## src/rtl/main_mips_top.sv

```systemverilog
// main_mips_top: tiny single-cycle 16-bit MIPS-like CPU with run/halt/step control.
//   _fsm  : run/halt/single-step controller, produces the execute enable
//   _mips : core wrapper around the datapath (_main: _im, _rf, _dm)
// Ports:
//   clk      in   clock, all state changes on posedge
//   rst      in   synchronous active-high reset
//   change   in   run/halt toggle request (rising edge acts)
//   step     in   single-step request (rising edge acts, only while halted)
//   pc_out   out  current pc (10 bits)
//   running  out  1 = free-running mode

// Control FSM. Edge detection uses registered copies of change/step; a
// detected edge only alters state/step_pulse, so the edge cycle itself
// executes according to the mode that was already in force.
module mips_fsm (
    input  logic clk,
    input  logic rst,
    input  logic change,
    input  logic step,
    output logic running,
    output logic en
);
    typedef enum logic [1:0] {HALT = 2'b00, RUN = 2'b01} state_t;

    state_t state;
    logic   prev_change, state_step, step_pulse;
    logic   change_rise, step_rise;

    assign change_rise = change & ~prev_change;
    assign step_rise   = step & ~state_step;
    assign en          = running | step_pulse;

    always_ff @(posedge clk) begin
        if (rst) begin
            state       <= HALT;
            prev_change <= 1'b0;
            state_step  <= 1'b0;
            step_pulse  <= 1'b0;
            running     <= 1'b0;
        end else begin
            prev_change <= change;
            state_step  <= step;
            // change wins over a same-cycle step edge
            step_pulse  <= (state == HALT) && step_rise && !change_rise;
            if (change_rise) begin
                state   <= (state == HALT) ? RUN : HALT;
                running <= (state == HALT);
            end
        end
    end
endmodule

// Instruction memory. Contents are not reset; the load port lets a
// loader (or the tie-off in the datapath) own the storage.
module mips_im #(
    parameter int DW = 16,
    parameter int IM_DEPTH = 64
) (
    input  logic                        clk,
    input  logic                        we,
    input  logic [$clog2(IM_DEPTH)-1:0] waddr,
    input  logic [DW-1:0]               wdata,
    input  logic [$clog2(IM_DEPTH)-1:0] addr,
    output logic [DW-1:0]               instr
);
    logic [DW-1:0] prog [IM_DEPTH];

    always_ff @(posedge clk)
        if (we) prog[waddr] <= wdata;

    assign instr = prog[addr];
endmodule

// 4-entry register file, three combinational read ports, one write port.
module mips_rf #(
    parameter int DW = 16
) (
    input  logic          clk,
    input  logic          rst,
    input  logic          we,
    input  logic [1:0]    wa,
    input  logic [DW-1:0] wd,
    input  logic [1:0]    ra, rb, rc,
    output logic [DW-1:0] va, vb, vc
);
    logic [DW-1:0] r [4];

    always_ff @(posedge clk) begin
        if (rst) begin
            for (int i = 0; i < 4; i++) r[i] <= '0;
        end else if (we) begin
            r[wa] <= wd;
        end
    end

    assign va = r[ra];
    assign vb = r[rb];
    assign vc = r[rc];
endmodule

// Data memory: combinational read, posedge write.
module mips_dm #(
    parameter int DW = 16,
    parameter int DM_DEPTH = 64
) (
    input  logic                        clk,
    input  logic                        rst,
    input  logic                        we,
    input  logic [$clog2(DM_DEPTH)-1:0] addr,
    input  logic [DW-1:0]               wd,
    output logic [DW-1:0]               rd
);
    logic [DW-1:0] r [DM_DEPTH];

    always_ff @(posedge clk) begin
        if (rst) begin
            for (int i = 0; i < DM_DEPTH; i++) r[i] <= '0;
        end else if (we) begin
            r[addr] <= wd;
        end
    end

    assign rd = r[addr];
endmodule

// Single-cycle datapath: fetch, decode, execute and write back in one clock.
module mips_datapath #(
    parameter int DW = 16,
    parameter int IM_DEPTH = 64,
    parameter int DM_DEPTH = 64
) (
    input  logic       clk,
    input  logic       rst,
    input  logic       en,
    output logic [9:0] pc
);
    localparam int IAW = $clog2(IM_DEPTH);
    localparam int DAW = $clog2(DM_DEPTH);

    logic [DW-1:0]  instr, va, vb, vc, dm_rd, rf_wd;
    logic [3:0]     op;
    logic [1:0]     fa, fb, fc;
    logic [5:0]     imm;
    logic [DW-1:0]  simm, zimm;
    logic [DAW-1:0] dm_addr;
    logic           rf_we, dm_we;
    logic [9:0]     pc_nxt;

    assign op   = instr[15:12];
    assign fa   = instr[11:10];
    assign fb   = instr[9:8];
    assign fc   = instr[7:6];
    assign imm  = instr[5:0];
    assign simm = {{(DW-6){imm[5]}}, imm};
    assign zimm = {{(DW-6){1'b0}}, imm};
    // only the low address bits reach memory, so add in that width
    assign dm_addr = vb[DAW-1:0] + simm[DAW-1:0];

    mips_im #(.DW(DW), .IM_DEPTH(IM_DEPTH)) _im (
        .clk(clk), .we(1'b0), .waddr('0), .wdata('0),
        .addr(pc[IAW-1:0]), .instr(instr)
    );

    mips_rf #(.DW(DW)) _rf (
        .clk(clk), .rst(rst), .we(rf_we & en), .wa(fa), .wd(rf_wd),
        .ra(fa), .rb(fb), .rc(fc), .va(va), .vb(vb), .vc(vc)
    );

    mips_dm #(.DW(DW), .DM_DEPTH(DM_DEPTH)) _dm (
        .clk(clk), .rst(rst), .we(dm_we & en), .addr(dm_addr),
        .wd(va), .rd(dm_rd)
    );

    always_comb begin
        rf_we  = 1'b0;
        rf_wd  = '0;
        dm_we  = 1'b0;
        pc_nxt = pc + 10'd1;
        case (op)
            4'b0000: begin
                if (imm == 6'd0) begin
                    rf_we = 1'b1; rf_wd = vb + vc;
                end else if (imm == 6'd1) begin
                    rf_we = 1'b1; rf_wd = vb - vc;
                end
            end
            4'b0001: begin rf_we = 1'b1; rf_wd = vb + simm; end
            4'b0010: begin rf_we = 1'b1; rf_wd = vb + zimm; end
            4'b0011: begin rf_we = 1'b1; rf_wd = dm_rd;     end
            4'b0100: dm_we = 1'b1;
            4'b0101: if (va == vb) pc_nxt = pc + 10'd1 + simm[9:0];
            4'b0110: pc_nxt = instr[9:0];
            default: ;
        endcase
    end

    always_ff @(posedge clk) begin
        if (rst)     pc <= '0;
        else if (en) pc <= pc_nxt;
    end
endmodule

// Core wrapper: the gated datapath.
module mips_core #(
    parameter int DW = 16,
    parameter int IM_DEPTH = 64,
    parameter int DM_DEPTH = 64
) (
    input  logic       clk,
    input  logic       rst,
    input  logic       en,
    output logic [9:0] pc
);
    mips_datapath #(.DW(DW), .IM_DEPTH(IM_DEPTH), .DM_DEPTH(DM_DEPTH)) _main (
        .clk(clk), .rst(rst), .en(en), .pc(pc)
    );
endmodule

module main_mips_top #(
    parameter int DW = 16,
    parameter int IM_DEPTH = 64,
    parameter int DM_DEPTH = 64
) (
    input  logic       clk,
    input  logic       rst,
    input  logic       change,
    input  logic       step,
    output logic [9:0] pc_out,
    output logic       running
);
    logic en;

    mips_fsm _fsm (
        .clk(clk), .rst(rst), .change(change), .step(step),
        .running(running), .en(en)
    );

    mips_core #(.DW(DW), .IM_DEPTH(IM_DEPTH), .DM_DEPTH(DM_DEPTH)) _mips (
        .clk(clk), .rst(rst), .en(en), .pc(pc_out)
    );
endmodule

```

## config.mk

```make
export PLATFORM = ihp-sg13g2
export DESIGN_NAME = main_mips_top
export DESIGN_NICKNAME = d
export VERILOG_FILES = /design/src/rtl/main_mips_top.sv
export SDC_FILE = /design/constraint.sdc
export NUM_CORES = 1
export LEC_CHECK = 0
export BUFFER_PORTS_ARGS = -buffer_cell sg13g2_buf_4
export CAP_MARGIN = 20
export CORE_AREA = 20 20 83 86
export CTS_BUF_LIST = sg13g2_buf_16
export DETAILED_ROUTE_END_ITERATION = 6
export DIE_AREA = 0 0 103 106
export PLACE_DENSITY = 0.54
export SLEW_MARGIN = 30
export SYNTH_ARGS = -nofsm -noshare
export SYNTH_HDL_FRONTEND = slang
export SYNTH_SLANG_ARGS = --single-unit
export TNS_END_PERCENT = 100
```

## constraint.sdc

```tcl
create_clock -name clk -period 1.3 [get_ports clk]
set_input_delay 0.195 -clock clk [delete_from_list [all_inputs] [get_ports clk]]
set_output_delay 0.195 -clock clk [all_outputs]
set_load 0.005 [all_outputs]
```

Word-level counts from Yosys, hierarchy flattened
Memories as Yosys holds them, arrays and structs flattened.
Index checks and enable logic that the tools add are counted.
{"block": "totals", "input_bits": 4, "mem_count": 2, "ramBits": 1088, "output_inout_bits": 11, "ff_bits": 16, "elab_cells": 61}
{"block": "classes", "eq_ne": 8, "mux": 22, "n_reduce_logical": 8, "bitwise": 8, "add_sub_neg": 7}
{"memory": "_mips._main._dm.r", "words": 64, "width": 16, "read_ports": 1, "rd_clocked_by_memory_dff": 0, "write_ports": 64, "line_no": "113", "rtl": "logic [DW-1:0] r [DM_DEPTH];"}
{"memory": "_mips._main._rf.r", "words": 4, "width": 16, "read_ports": 1, "rd_clocked_by_memory_dff": 0, "write_ports": 4, "line_no": "86", "rtl": "logic [DW-1:0] r [4];"}
{"cell": "two-way mux 16 bit", "count": 4}
{"cell": "one-hot mux 16 bit (4 select lines)", "count": 1}
{"cell": "one-hot mux 10 bit (2 select lines)", "count": 1}
{"cell": "adder 16 bit", "count": 1}
{"cell": "adder 16 bit, second input constant", "count": 1}
{"cell": "adder 16 x 6 -> 16 bit, second input constant", "count": 1}
{"cell": "equality test 16 bit", "count": 1}
{"cell": "OR reduction 16 bit", "count": 1}
{"cell": "subtractor 16 bit", "count": 1}
{"cell": "two-way mux 1 bit", "count": 13}
{"cell": "equality test 4 x 3 -> 1 bit, both inputs constant", "count": 3}
{"cell": "adder 10 x 1 -> 10 bit, second input constant", "count": 1}
{"cell": "adder 10 bit, second input constant", "count": 1}
{"cell": "two-way mux 10 bit", "count": 1}
{"cell": "equality test 4 x 2 -> 1 bit, both inputs constant", "count": 2}
{"cell": "adder 6 bit, second input constant", "count": 1}
{"cell": "equality test 6 x 1 -> 1 bit, both inputs constant", "count": 1}
{"cell": "logical NOT 6 bit, first input constant", "count": 1}
{"cell": "two-way mux 6 bit", "count": 1}
{"cell": "AND 1 bit", "count": 4}
{"cell": "equality test 4 x 1 -> 1 bit, both inputs constant", "count": 1}
{"cell": "logical NOT 4 bit, first input constant", "count": 1}
{"cell": "OR reduction 3 bit", "count": 1}
{"cell": "logical AND 1 bit", "count": 2}
{"cell": "5 further kinds", "count": 7}

Longest topological paths before layout
Gate-level depths: netlist of the first run.
{"block": "depth", "ltp_word": 9, "mapped_depth": 5, "mapped_depth_nobuf": 4}

Hierarchy
Synthesis of the first run repeated with hierarchy kept, for this count alone.
{"block": "unflattened", "cells_unflattened": 9746, "area_unflattened_um2": 203486.9}
{"mod": "mips_dm", "seq_area_each_um2": 50164.5, "cells_per_inst": 5828, "instances": 1, "area_per_inst_um2": 100381.3}
{"mod": "mips_im", "seq_area_each_um2": 50164.5, "cells_per_inst": 2970, "instances": 1, "area_per_inst_um2": 88727.4}
{"mod": "mips_rf", "seq_area_each_um2": 3135.3, "cells_per_inst": 315, "instances": 1, "area_per_inst_um2": 7402.8}
{"mod": "mips_datapath", "seq_area_each_um2": 489.9, "cells_per_inst": 619, "instances": 1, "area_per_inst_um2": 6670.7}
{"mod": "mips_fsm", "seq_area_each_um2": 196.0, "cells_per_inst": 14, "instances": 1, "area_per_inst_um2": 304.8}

Worst setup path before layout of the first run
OpenSTA, ideal clock, no wires.
{"block": "synth_path", "path_type": "register to register", "from": "register _fsm.running", "to": "register _mips._main.pc[9]", "stages_incl_launch_ff": 6, "setup_slack_ps": 427, "arrival_ps": 751, "t_required_ps": 1178, "setup_time_ps": 122, "period_less_slack_ps": 873, "path_buffers": 1, "cell_sequence": "dfrbpq_1 > o21ai_1 > buf_2 > nor4_2 > a21o_1 > a21oi_1"}
{"block": "synth_between", "elab_chain_cells": 1}
{"element": "start, declared", "line_no": "20", "rtl": "output logic running,"}
{"element": "start signal, assigned", "line_no": "47", "rtl": "running <= (state == HALT);"}
{"element": "OR 1 bit", "line_no": "31", "rtl": "assign en = running | step_pulse;"}
{"element": "end signal, assigned", "line_no": "199", "rtl": "else if (en) pc <= pc_nxt;"}
{"element": "end, declared", "line_no": "135", "rtl": "output logic [9:0] pc"}
No other way between the ends.
A chain may end at the register's enable or synchronous reset.

Worst setup path in the final report of the first run
Ends and elaborated chain as after synthesis.

==> results of run 1 <==
[per-layer routing]
metal	vias up	global-route usage [%]
Metal4	0	0
Metal2	177	6.80
Metal1	261	-
Metal5	-	0
Metal3	0	4.05
[cells by family (layout without fill, tap and decap cells)]
family	after synthesis	in the layout	share of synthesized area (%)
AO/OA/AOI/OAI	5	5	4.25
XOR/XNOR	8	8	10.1
buffers and inverters	8	25	4.25
flip-flops	14	14	59.5
other	1	14	0.630
AND/OR/NAND/NOR	27	27	21.3
[per-stage QoR]
step	utilization, %	std cells	power [W]	hold slack, ns	cell area [um2]
5_1_grt	42.0	93	0.00114	0.231	1580
3_3_place_gp	38.4	90	0.000658	0.302	1450
4_1_cts	42.0	93	0.00111	0.226	1580
2_1_floorplan	-	76	0.000636	0.248	1250
3_5_place_dp	38.4	90	0.000659	0.297	1450
6_report	42.0	93	0.00111	0.231	1580
[power by group]
part / internal [W] / switching (W)
registers: 0.000601 / 0.00000678
clock network: 0.000336 / 0.000118
logic: 0.0000228 / 0.0000224
total: 0.000960 / 0.000148
[worst register-to-register path, stage delays in order (launching register included)]
cell	delay (ns)
dfrbpq_1	0.23
o21ai_1	0.20
nor4_2	0.23
nand3_1	0.13
a21oi_1	0.09
[cells in the mapped netlist, drive strengths merged]
cell / count
nand4: 1
o21ai: 2
a21o: 1
nor3: 6
inv: 6
nor2b: 3
tiehi: 1
nand3: 2
buf: 2
nand2: 2
a21oi: 2
nor2: 8
dfrbpq: 14
xnor2: 8
nor4: 3
and2: 2
[sequential cells by signal, summed over array words and instances (netlist names)]
| signal | cells |
|---|---|
| _fsm.prev_change | 1 |
| _fsm.running | 1 |
| _fsm.state_step | 1 |
| _fsm.step_pulse | 1 |
| _mips._main.pc | 10 |
[final cells by class]
type                            count  area share, %
Sequential cell                    14           43.3
Multi-Input combinational cell     40           25.9
Timing Repair Buffer               16           13.7
Clock buffer                        3           8.59
Tie cell                           14           6.41
Inverter                            6           2.06
[worst max-delay path by stage]
stage | startpoint | to | slack (ns) | depth (start not counted)
6_report | _fsm.running$_SDFFE_PP0P_ | _mips._main.pc[9]$_SDFFE_PP0P_ | 0.30 | 4
4_1_cts | _fsm.running$_SDFFE_PP0P_ | _mips._main.pc[9]$_SDFFE_PP0P_ | 0.27 | 4
3_5_place_dp | _fsm.running$_SDFFE_PP0P_ | _mips._main.pc[9]$_SDFFE_PP0P_ | 0.31 | 4
5_1_grt | _fsm.running$_SDFFE_PP0P_ | _mips._main.pc[9]$_SDFFE_PP0P_ | 0.17 | 4
3_3_place_gp | _fsm.running$_SDFFE_PP0P_ | _mips._main.pc[9]$_SDFFE_PP0P_ | 0.35 | 4
2_1_floorplan | _fsm.running$_SDFFE_PP0P_ | _mips._main.pc[9]$_SDFFE_PP0P_ | 0.43 | 5
==> results.yml, run 1 <==
run_status:
  outcome: "complete, no violations"
job:
  maxCapViolations: 0
routing:
  drc: 0
  drt-total-wl_um: 1760
  drt_first_iter_violations: 20
  route.antenna.remaining_nets: 0
  first_pass_iters: 2
  metal2_length_um: 1020
  route.metal3.wl_um: 747
  wl_per_cell_um: 19.0
  dr_total_vias: 438
  route.metal4.wl_um: 0
  top_signal_layer_used: "Metal3"
  vias_per_cell: 4.71
cts:
  clock_sink_count: 14
  postCtsSetupRepairBufs: 0
  tritoncts: "done"
  cts-resized-gates: 0
  cts_max_level: 1
  clk_pin_slew_ns: 0.02
  clock_insertion_delay_at_the_later_pin_of_the_skew_report_ns: 0.12
  cts_hold_buffers: 0
  clockRootBuffer: "buf_16"
  cts_inserted_buffers: 3
  cts_max_path_buffers: 2
yosys:
  synthesis.yosys.warnings: 2
  synth_top_cells_by_area: "dfrbpq_1, xnor2_1, nor2_1"
  netlist_instances: 63
  yosys.area.top_type: "dfrbpq_1"
  synth-seq-cells: 14
  mapped_area_um2: 1150
  yosysUniqueCellTypes: 18
  synth_seq_area_share_pct: 59.5
  postSynthAreaPerCell_um2: 18.3
  synth.top_cell.area_share_pct: 59.5
pwr:
  power_per_cell_area_nw_per_um2: 699
  p_leak_nw: 147
  ir_drop_v: 0.00245
place:
  place.detailed.hpwl_um: 1430
  detailedPlace.worstSlack_ns: 0.312
  finalWeightedCongestion: 0.489
  buffer_ports.inserted: 14
critical_path:
  cells_on_worst_reg2reg_path: 4
  cp_cell_sequence: "o21ai_1 -> nor4_2 -> nand3_1 -> a21oi_1"
  gate_family_responsible_for_the_most_delay_along_the_worst_path: "simple AND/OR/NAND/NOR gates"
  crit_fanout: 7
  rr_endpoint: "_mips._main.pc[9]$_SDFFE_PP0P_"
  critPathKind: "flop to flop"
  critPathArrivalTime_ns: 0.99
  critical_path.startpoint_type: "flop"
  worst_path_required_time_ns: 1.30
  timing.critical_path.slowest_stage_cell: "dfrbpq_1"
  crit_path_max_incr_delay_ns: 0.23
  worst-path-buf-inv: 0
  reg2reg_slack_ns: 0.30
  timing.rr.start: "_fsm.running$_SDFFE_PP0P_"
  end_kind: "flop"
timing:
  slew_violations: 0
  hold_viol_final: 0
  finalWorstSetupSlack_ns: 0.304
  fin_skew_ns: 0.000491
  timing.slew.headroom_pct: 87.7
  timing.final.crit_period_ns: 0.996
  unrepaired_setup_endpoints_after_global_routing: "no"
  drv_fanout: 0
  fmax_ghz: 1.00
  setup_viol_count_final: 0
  min_period_over_period_pct: 76.6
  worst_margin_slew_ns: 0.309
  finalSetupTns_ns: 0
global_route:
  antenna_violations_before_repair: 0
  grt_start_max_net_pins: 9
  track_usage_pct: 2.61
  first_global_vias: 490
  grt_pass1_wl_um: 2960
  globalRoute.totalOverflow: 0
min_path:
  hold_path_startpoint: "change"
  hp-class: "input pin to flop"
  min_path_cells: 2
  hold-path-endpoint: "_fsm.prev_change$_SDFF_PP0_"
final_layout:
  areaGrowthSynthToFinish_pct: 37.5
  seq_area_um2: 686
  layout.cells.most_common_list: "dfrbpq_1, tiehi, buf_4"
  antennaDiodeCount: 0
  fraction_of_layout_instances_using_a_drive_strength_above_1_pct: 19.4
  filler_cell_count: 232
  fin_nets: 99
  multi_input_comb_area_um2: 410
floorplan:
  dieArea_um2: 10900
  ioPinCount: 15
  fp.dieH_um: 106
  effective_utilization_at_floorplan_pct: 30.5
  num_rows: 16
  core_area_um2: 3770
  tap_cells: 0
  die_w_um: 103
Note: power is estimated with default switching activity, not from simulation.
==> run 2, diff against run 1 <==
--- a/config.mk
+++ b/config.mk
@@ -5,13 +5,14 @@
 export SDC_FILE = /design/constraint.sdc
 export NUM_CORES = 1
 export LEC_CHECK = 0
+export ABC_AREA = 1
 export BUFFER_PORTS_ARGS = -buffer_cell sg13g2_buf_4
 export CAP_MARGIN = 20
 export CORE_AREA = 20 20 83 86
 export CTS_BUF_LIST = sg13g2_buf_16
 export DETAILED_ROUTE_END_ITERATION = 6
 export DIE_AREA = 0 0 103 106
-export PLACE_DENSITY = 0.54
+export PLACE_DENSITY = 0.55
 export SLEW_MARGIN = 30
 export SYNTH_ARGS = -nofsm -noshare
 export SYNTH_HDL_FRONTEND = slang
==> constraint.sdc (replaced) <==
create_clock -name clk -period 0.85 [get_ports clk]
set_input_delay 0.1275 -clock clk [delete_from_list [all_inputs] [get_ports clk]]
set_output_delay 0.1275 -clock clk [all_outputs]
set_load 0.005 [all_outputs]
==> run 2 against run 1 <==
  * The run now ends with negative setup slack unresolved
  * Synthesized cell count increased by 3.2%
  * Clock power grew 53%
  * Critical path depth increased by 4
  * Via count grew 15%
  * Power grew 52%
  * Die area unchanged
  * Largest cell class unchanged
  * Largest power group unchanged
==> results.yml, run 2 <==
routing:
  route.metal4.wl_um: 0
  route.metal3.wl_um: 876
  top_signal_layer_used: "Metal3"
  vias_per_cell: 4.48
  metal2_length_um: 861
  route.antenna.remaining_nets: 0
  drt-total-wl_um: 1740
  first_pass_iters: 2
  drc: 0
  dr_total_vias: 502
  drt_first_iter_violations: 1
  wl_per_cell_um: 15.5
yosys:
  synthFlopType: "dfrbpq_1"
  synth_xor_area_share_pct: 0
  synth_mux_area_share_pct: 0
  synthTopCellsByCount: "dfrbpq_1, nor2_1, nor3_1, inv_1, nand2_1"
  synth_top_cells_by_area: "dfrbpq_1, nor3_1, nor2_1"
  synth.top_cell.area_share_pct: 61.5
  synth_seq_area_share_pct: 61.5
  synth-seq-cells: 14
  synth-compound-area-share_pct: 3.25
  yosysUniqueCellTypes: 19
  mapped_area_um2: 1120
  synthesis.yosys.warnings: 2
  post-synth-top-count-cell: "dfrbpq_1"
  main_combinational_cell_family_by_area_after_synthesis: "simple AND/OR/NAND/NOR gates"
  netlist_instances: 65
  yosys.area.top_type: "dfrbpq_1"
  postSynthAreaPerCell_um2: 17.2
  post_synthesis_simple_gate_area_fraction_pct: 30.1
global_route:
  first_global_vias: 512
  globalRoute.totalOverflow: 0
  antenna_violations_before_repair: 0
  track_usage_pct: 2.51
  grt_start_max_net_pins: 9
  grt_pass1_wl_um: 2950
pwr:
  p_clk_share_pct: 41.2
  ir_drop_v: 0.00750
  power.switching_fraction_pct: 12.8
  seqPwrFrac_pct: 54.7
  p_leak_nw: 142
  power_per_cell_area_nw_per_um2: 1010
  p_int_w: 0.00147
  total_switching_power_w: 0.000216
  combPwrFrac_pct: 4.1
  fin_total_pwr_w: 0.00169
timing:
  hold_viol_final: 0
  fmax_ghz: 1.04
  slew_violations: 0
  drv_fanout: 0
  finalWorstSetupSlack_ns: -0.112
  setup_viol_count_final: 5
  unrepaired_setup_endpoints_after_global_routing: "yes"
  timing.final.crit_period_ns: 0.962
  min_period_over_period_pct: 113
  timing.slew.headroom_pct: 94.3
  fin_skew_ns: 0.000643
  worst_margin_slew_ns: 0.142
final_layout:
  layout.cells.most_common: "buf_1"
  areaGrowthSynthToFinish_pct: 50.4
  fin_nets: 117
  largest_register_ff_count: 10
  antennaDiodeCount: 0
  regMostFlops: "_mips._main.pc"
  filler_cell_count: 228
  post-route-util_pct: 44.5
  post_layout_cell_count: 112
  seq_area_um2: 691
  fraction_of_layout_instances_using_a_drive_strength_above_1_pct: 25.0
  layout.cells.most_common_list: "buf_1, tiehi, buf_4"
  multi_input_comb_area_um2: 372
cts:
  cts_max_level: 1
  clock_insertion_delay_at_the_later_pin_of_the_skew_report_ns: 0.12
  clockRootBuffer: "buf_16"
  tritoncts: "done"
  cts_inserted_buffers: 3
  cts_hold_buffers: 0
  clock_sink_count: 14
  cts_max_path_buffers: 2
  clk_pin_slew_ns: 0.02
floorplan:
  die_w_um: 103
  effective_utilization_at_floorplan_pct: 29.6
  tap_cells: 0
  dieArea_um2: 10900
  ioPinCount: 15
  core_area_um2: 3770
  fp.dieH_um: 106
  num_rows: 16
place:
  finalWeightedCongestion: 0.491
  buffer_ports.inserted: 14
  placedCellCount: 105
  place.detailed.hpwl_um: 1480
run_status:
  failed_checks: "negative setup slack"
  outcome: "complete, but fails checks"
critical_path:
  critPathArrivalTime_ns: 0.96
  crit_fanout: 4
  critical_path.startpoint_type: "flop"
  end_kind: "flop"
  worst_path_required_time_ns: 0.85
  critPathKind: "flop to flop"
min_path:
  hp-class: "input pin to flop"
job:
  maxCapViolations: 0
-- run 2: cell types whose count changed in the layout (fill, tap and decap cells not counted), sizes merged, moves of 2 or more --
| cell | before | now |
|---|---|---|
| nand2b | 0 | 2 |
| nand2 | 2 | 7 |
| nor2 | 8 | 11 |
| nor3 | 6 | 10 |
| xnor2 | 8 | 0 |
| buf | 19 | 34 |
| nor4 | 3 | 0 |
| inv | 6 | 9 |
-- run 2: per-layer routing --
metal   up-vias  GRT usage (%)
Metal1      301              -
Metal2      201           6.02
Metal3        0           4.28
Metal4        0              0
Metal5        -              0
-- run 2: logic make-up after synthesis --
family	Yosys count
AO/OA/AOI/OAI	4
buffers and inverters	9
other	1
AND/OR/NAND/NOR	37
flip-flops	14
-- run 2: area by class of cell --
class	count	share of cell area (%)
inverters	8	2.70
repair buffers	31	19.5
clock buffers	3	8.11
multi-input cells	41	22.2
flip-flops and latches	14	41.2
tie cells	14	6.05
clock inverters	1	0.324
-- run 2: final timing paths --
| path | to | slack [ns] | startpoint | cells past startpoint |
|---|---|---|---|---|
| worst min register to register | _fsm.step_pulse$_SDFF_PP0_ | 0.29 | _fsm.state_step$_SDFF_PP0_ | 2 |
| worst min-delay path | _fsm.prev_change$_SDFF_PP0_ | 0.17 | rst | 2 |
| worst max register to register | _mips._main.pc[9]$_SDFFE_PP0P_ | -0.11 | _mips._main.pc[2]$_SDFFE_PP0P_ | 8 |
| worst max-delay path | _mips._main.pc[9]$_SDFFE_PP0P_ | -0.11 | _mips._main.pc[2]$_SDFFE_PP0P_ | 8 |
-- run 2: power by group through the flow --
stage | clock network (W) | registers (W) | logic (W)
final | 0.000695 | 0.000923 | 0.0000700
after global routing | 0.000729 | 0.000924 | 0.0000811
after CTS | 0.000708 | 0.000921 | 0.0000706
after detailed placement | 0 | 0.000928 | 0.0000703
after global placement | 0 | 0.000927 | 0.0000697
after floorplan | 0 | 0.000931 | 0.0000315
-- run 2: critical path: stages (launching register included) --
cell      delay [ns]
dfrbpq_2        0.18
nand2_1         0.05
inv_1           0.04
nand4_1         0.14
buf_1           0.10
nor3_2          0.13
nand2_2         0.08
nand2b_2        0.03
nor2b_2         0.09
-- run 2: repair_timing --
item / CTS / global route
setup buffers: 3 / 0
cloned: 0 / 0
pin swaps: 2 / 1
resized for setup: 1 / 2
endpoints found under the setup margin: 6 / 7
-- run 2: per-stage QoR --
stage                     hold WS (ns)  setup WS (ns)  instance area, um2  setup TNS [ns]
after floorplan                  0.219         -0.133                1210          -0.315
after global placement           0.286         -0.161                1510          -0.433
after detailed placement         0.290         -0.126                1510          -0.408
after CTS                        0.169         -0.156                1670          -0.568
after global routing             0.176         -0.195                1680          -0.860
final                            0.165         -0.112                1680          -0.329
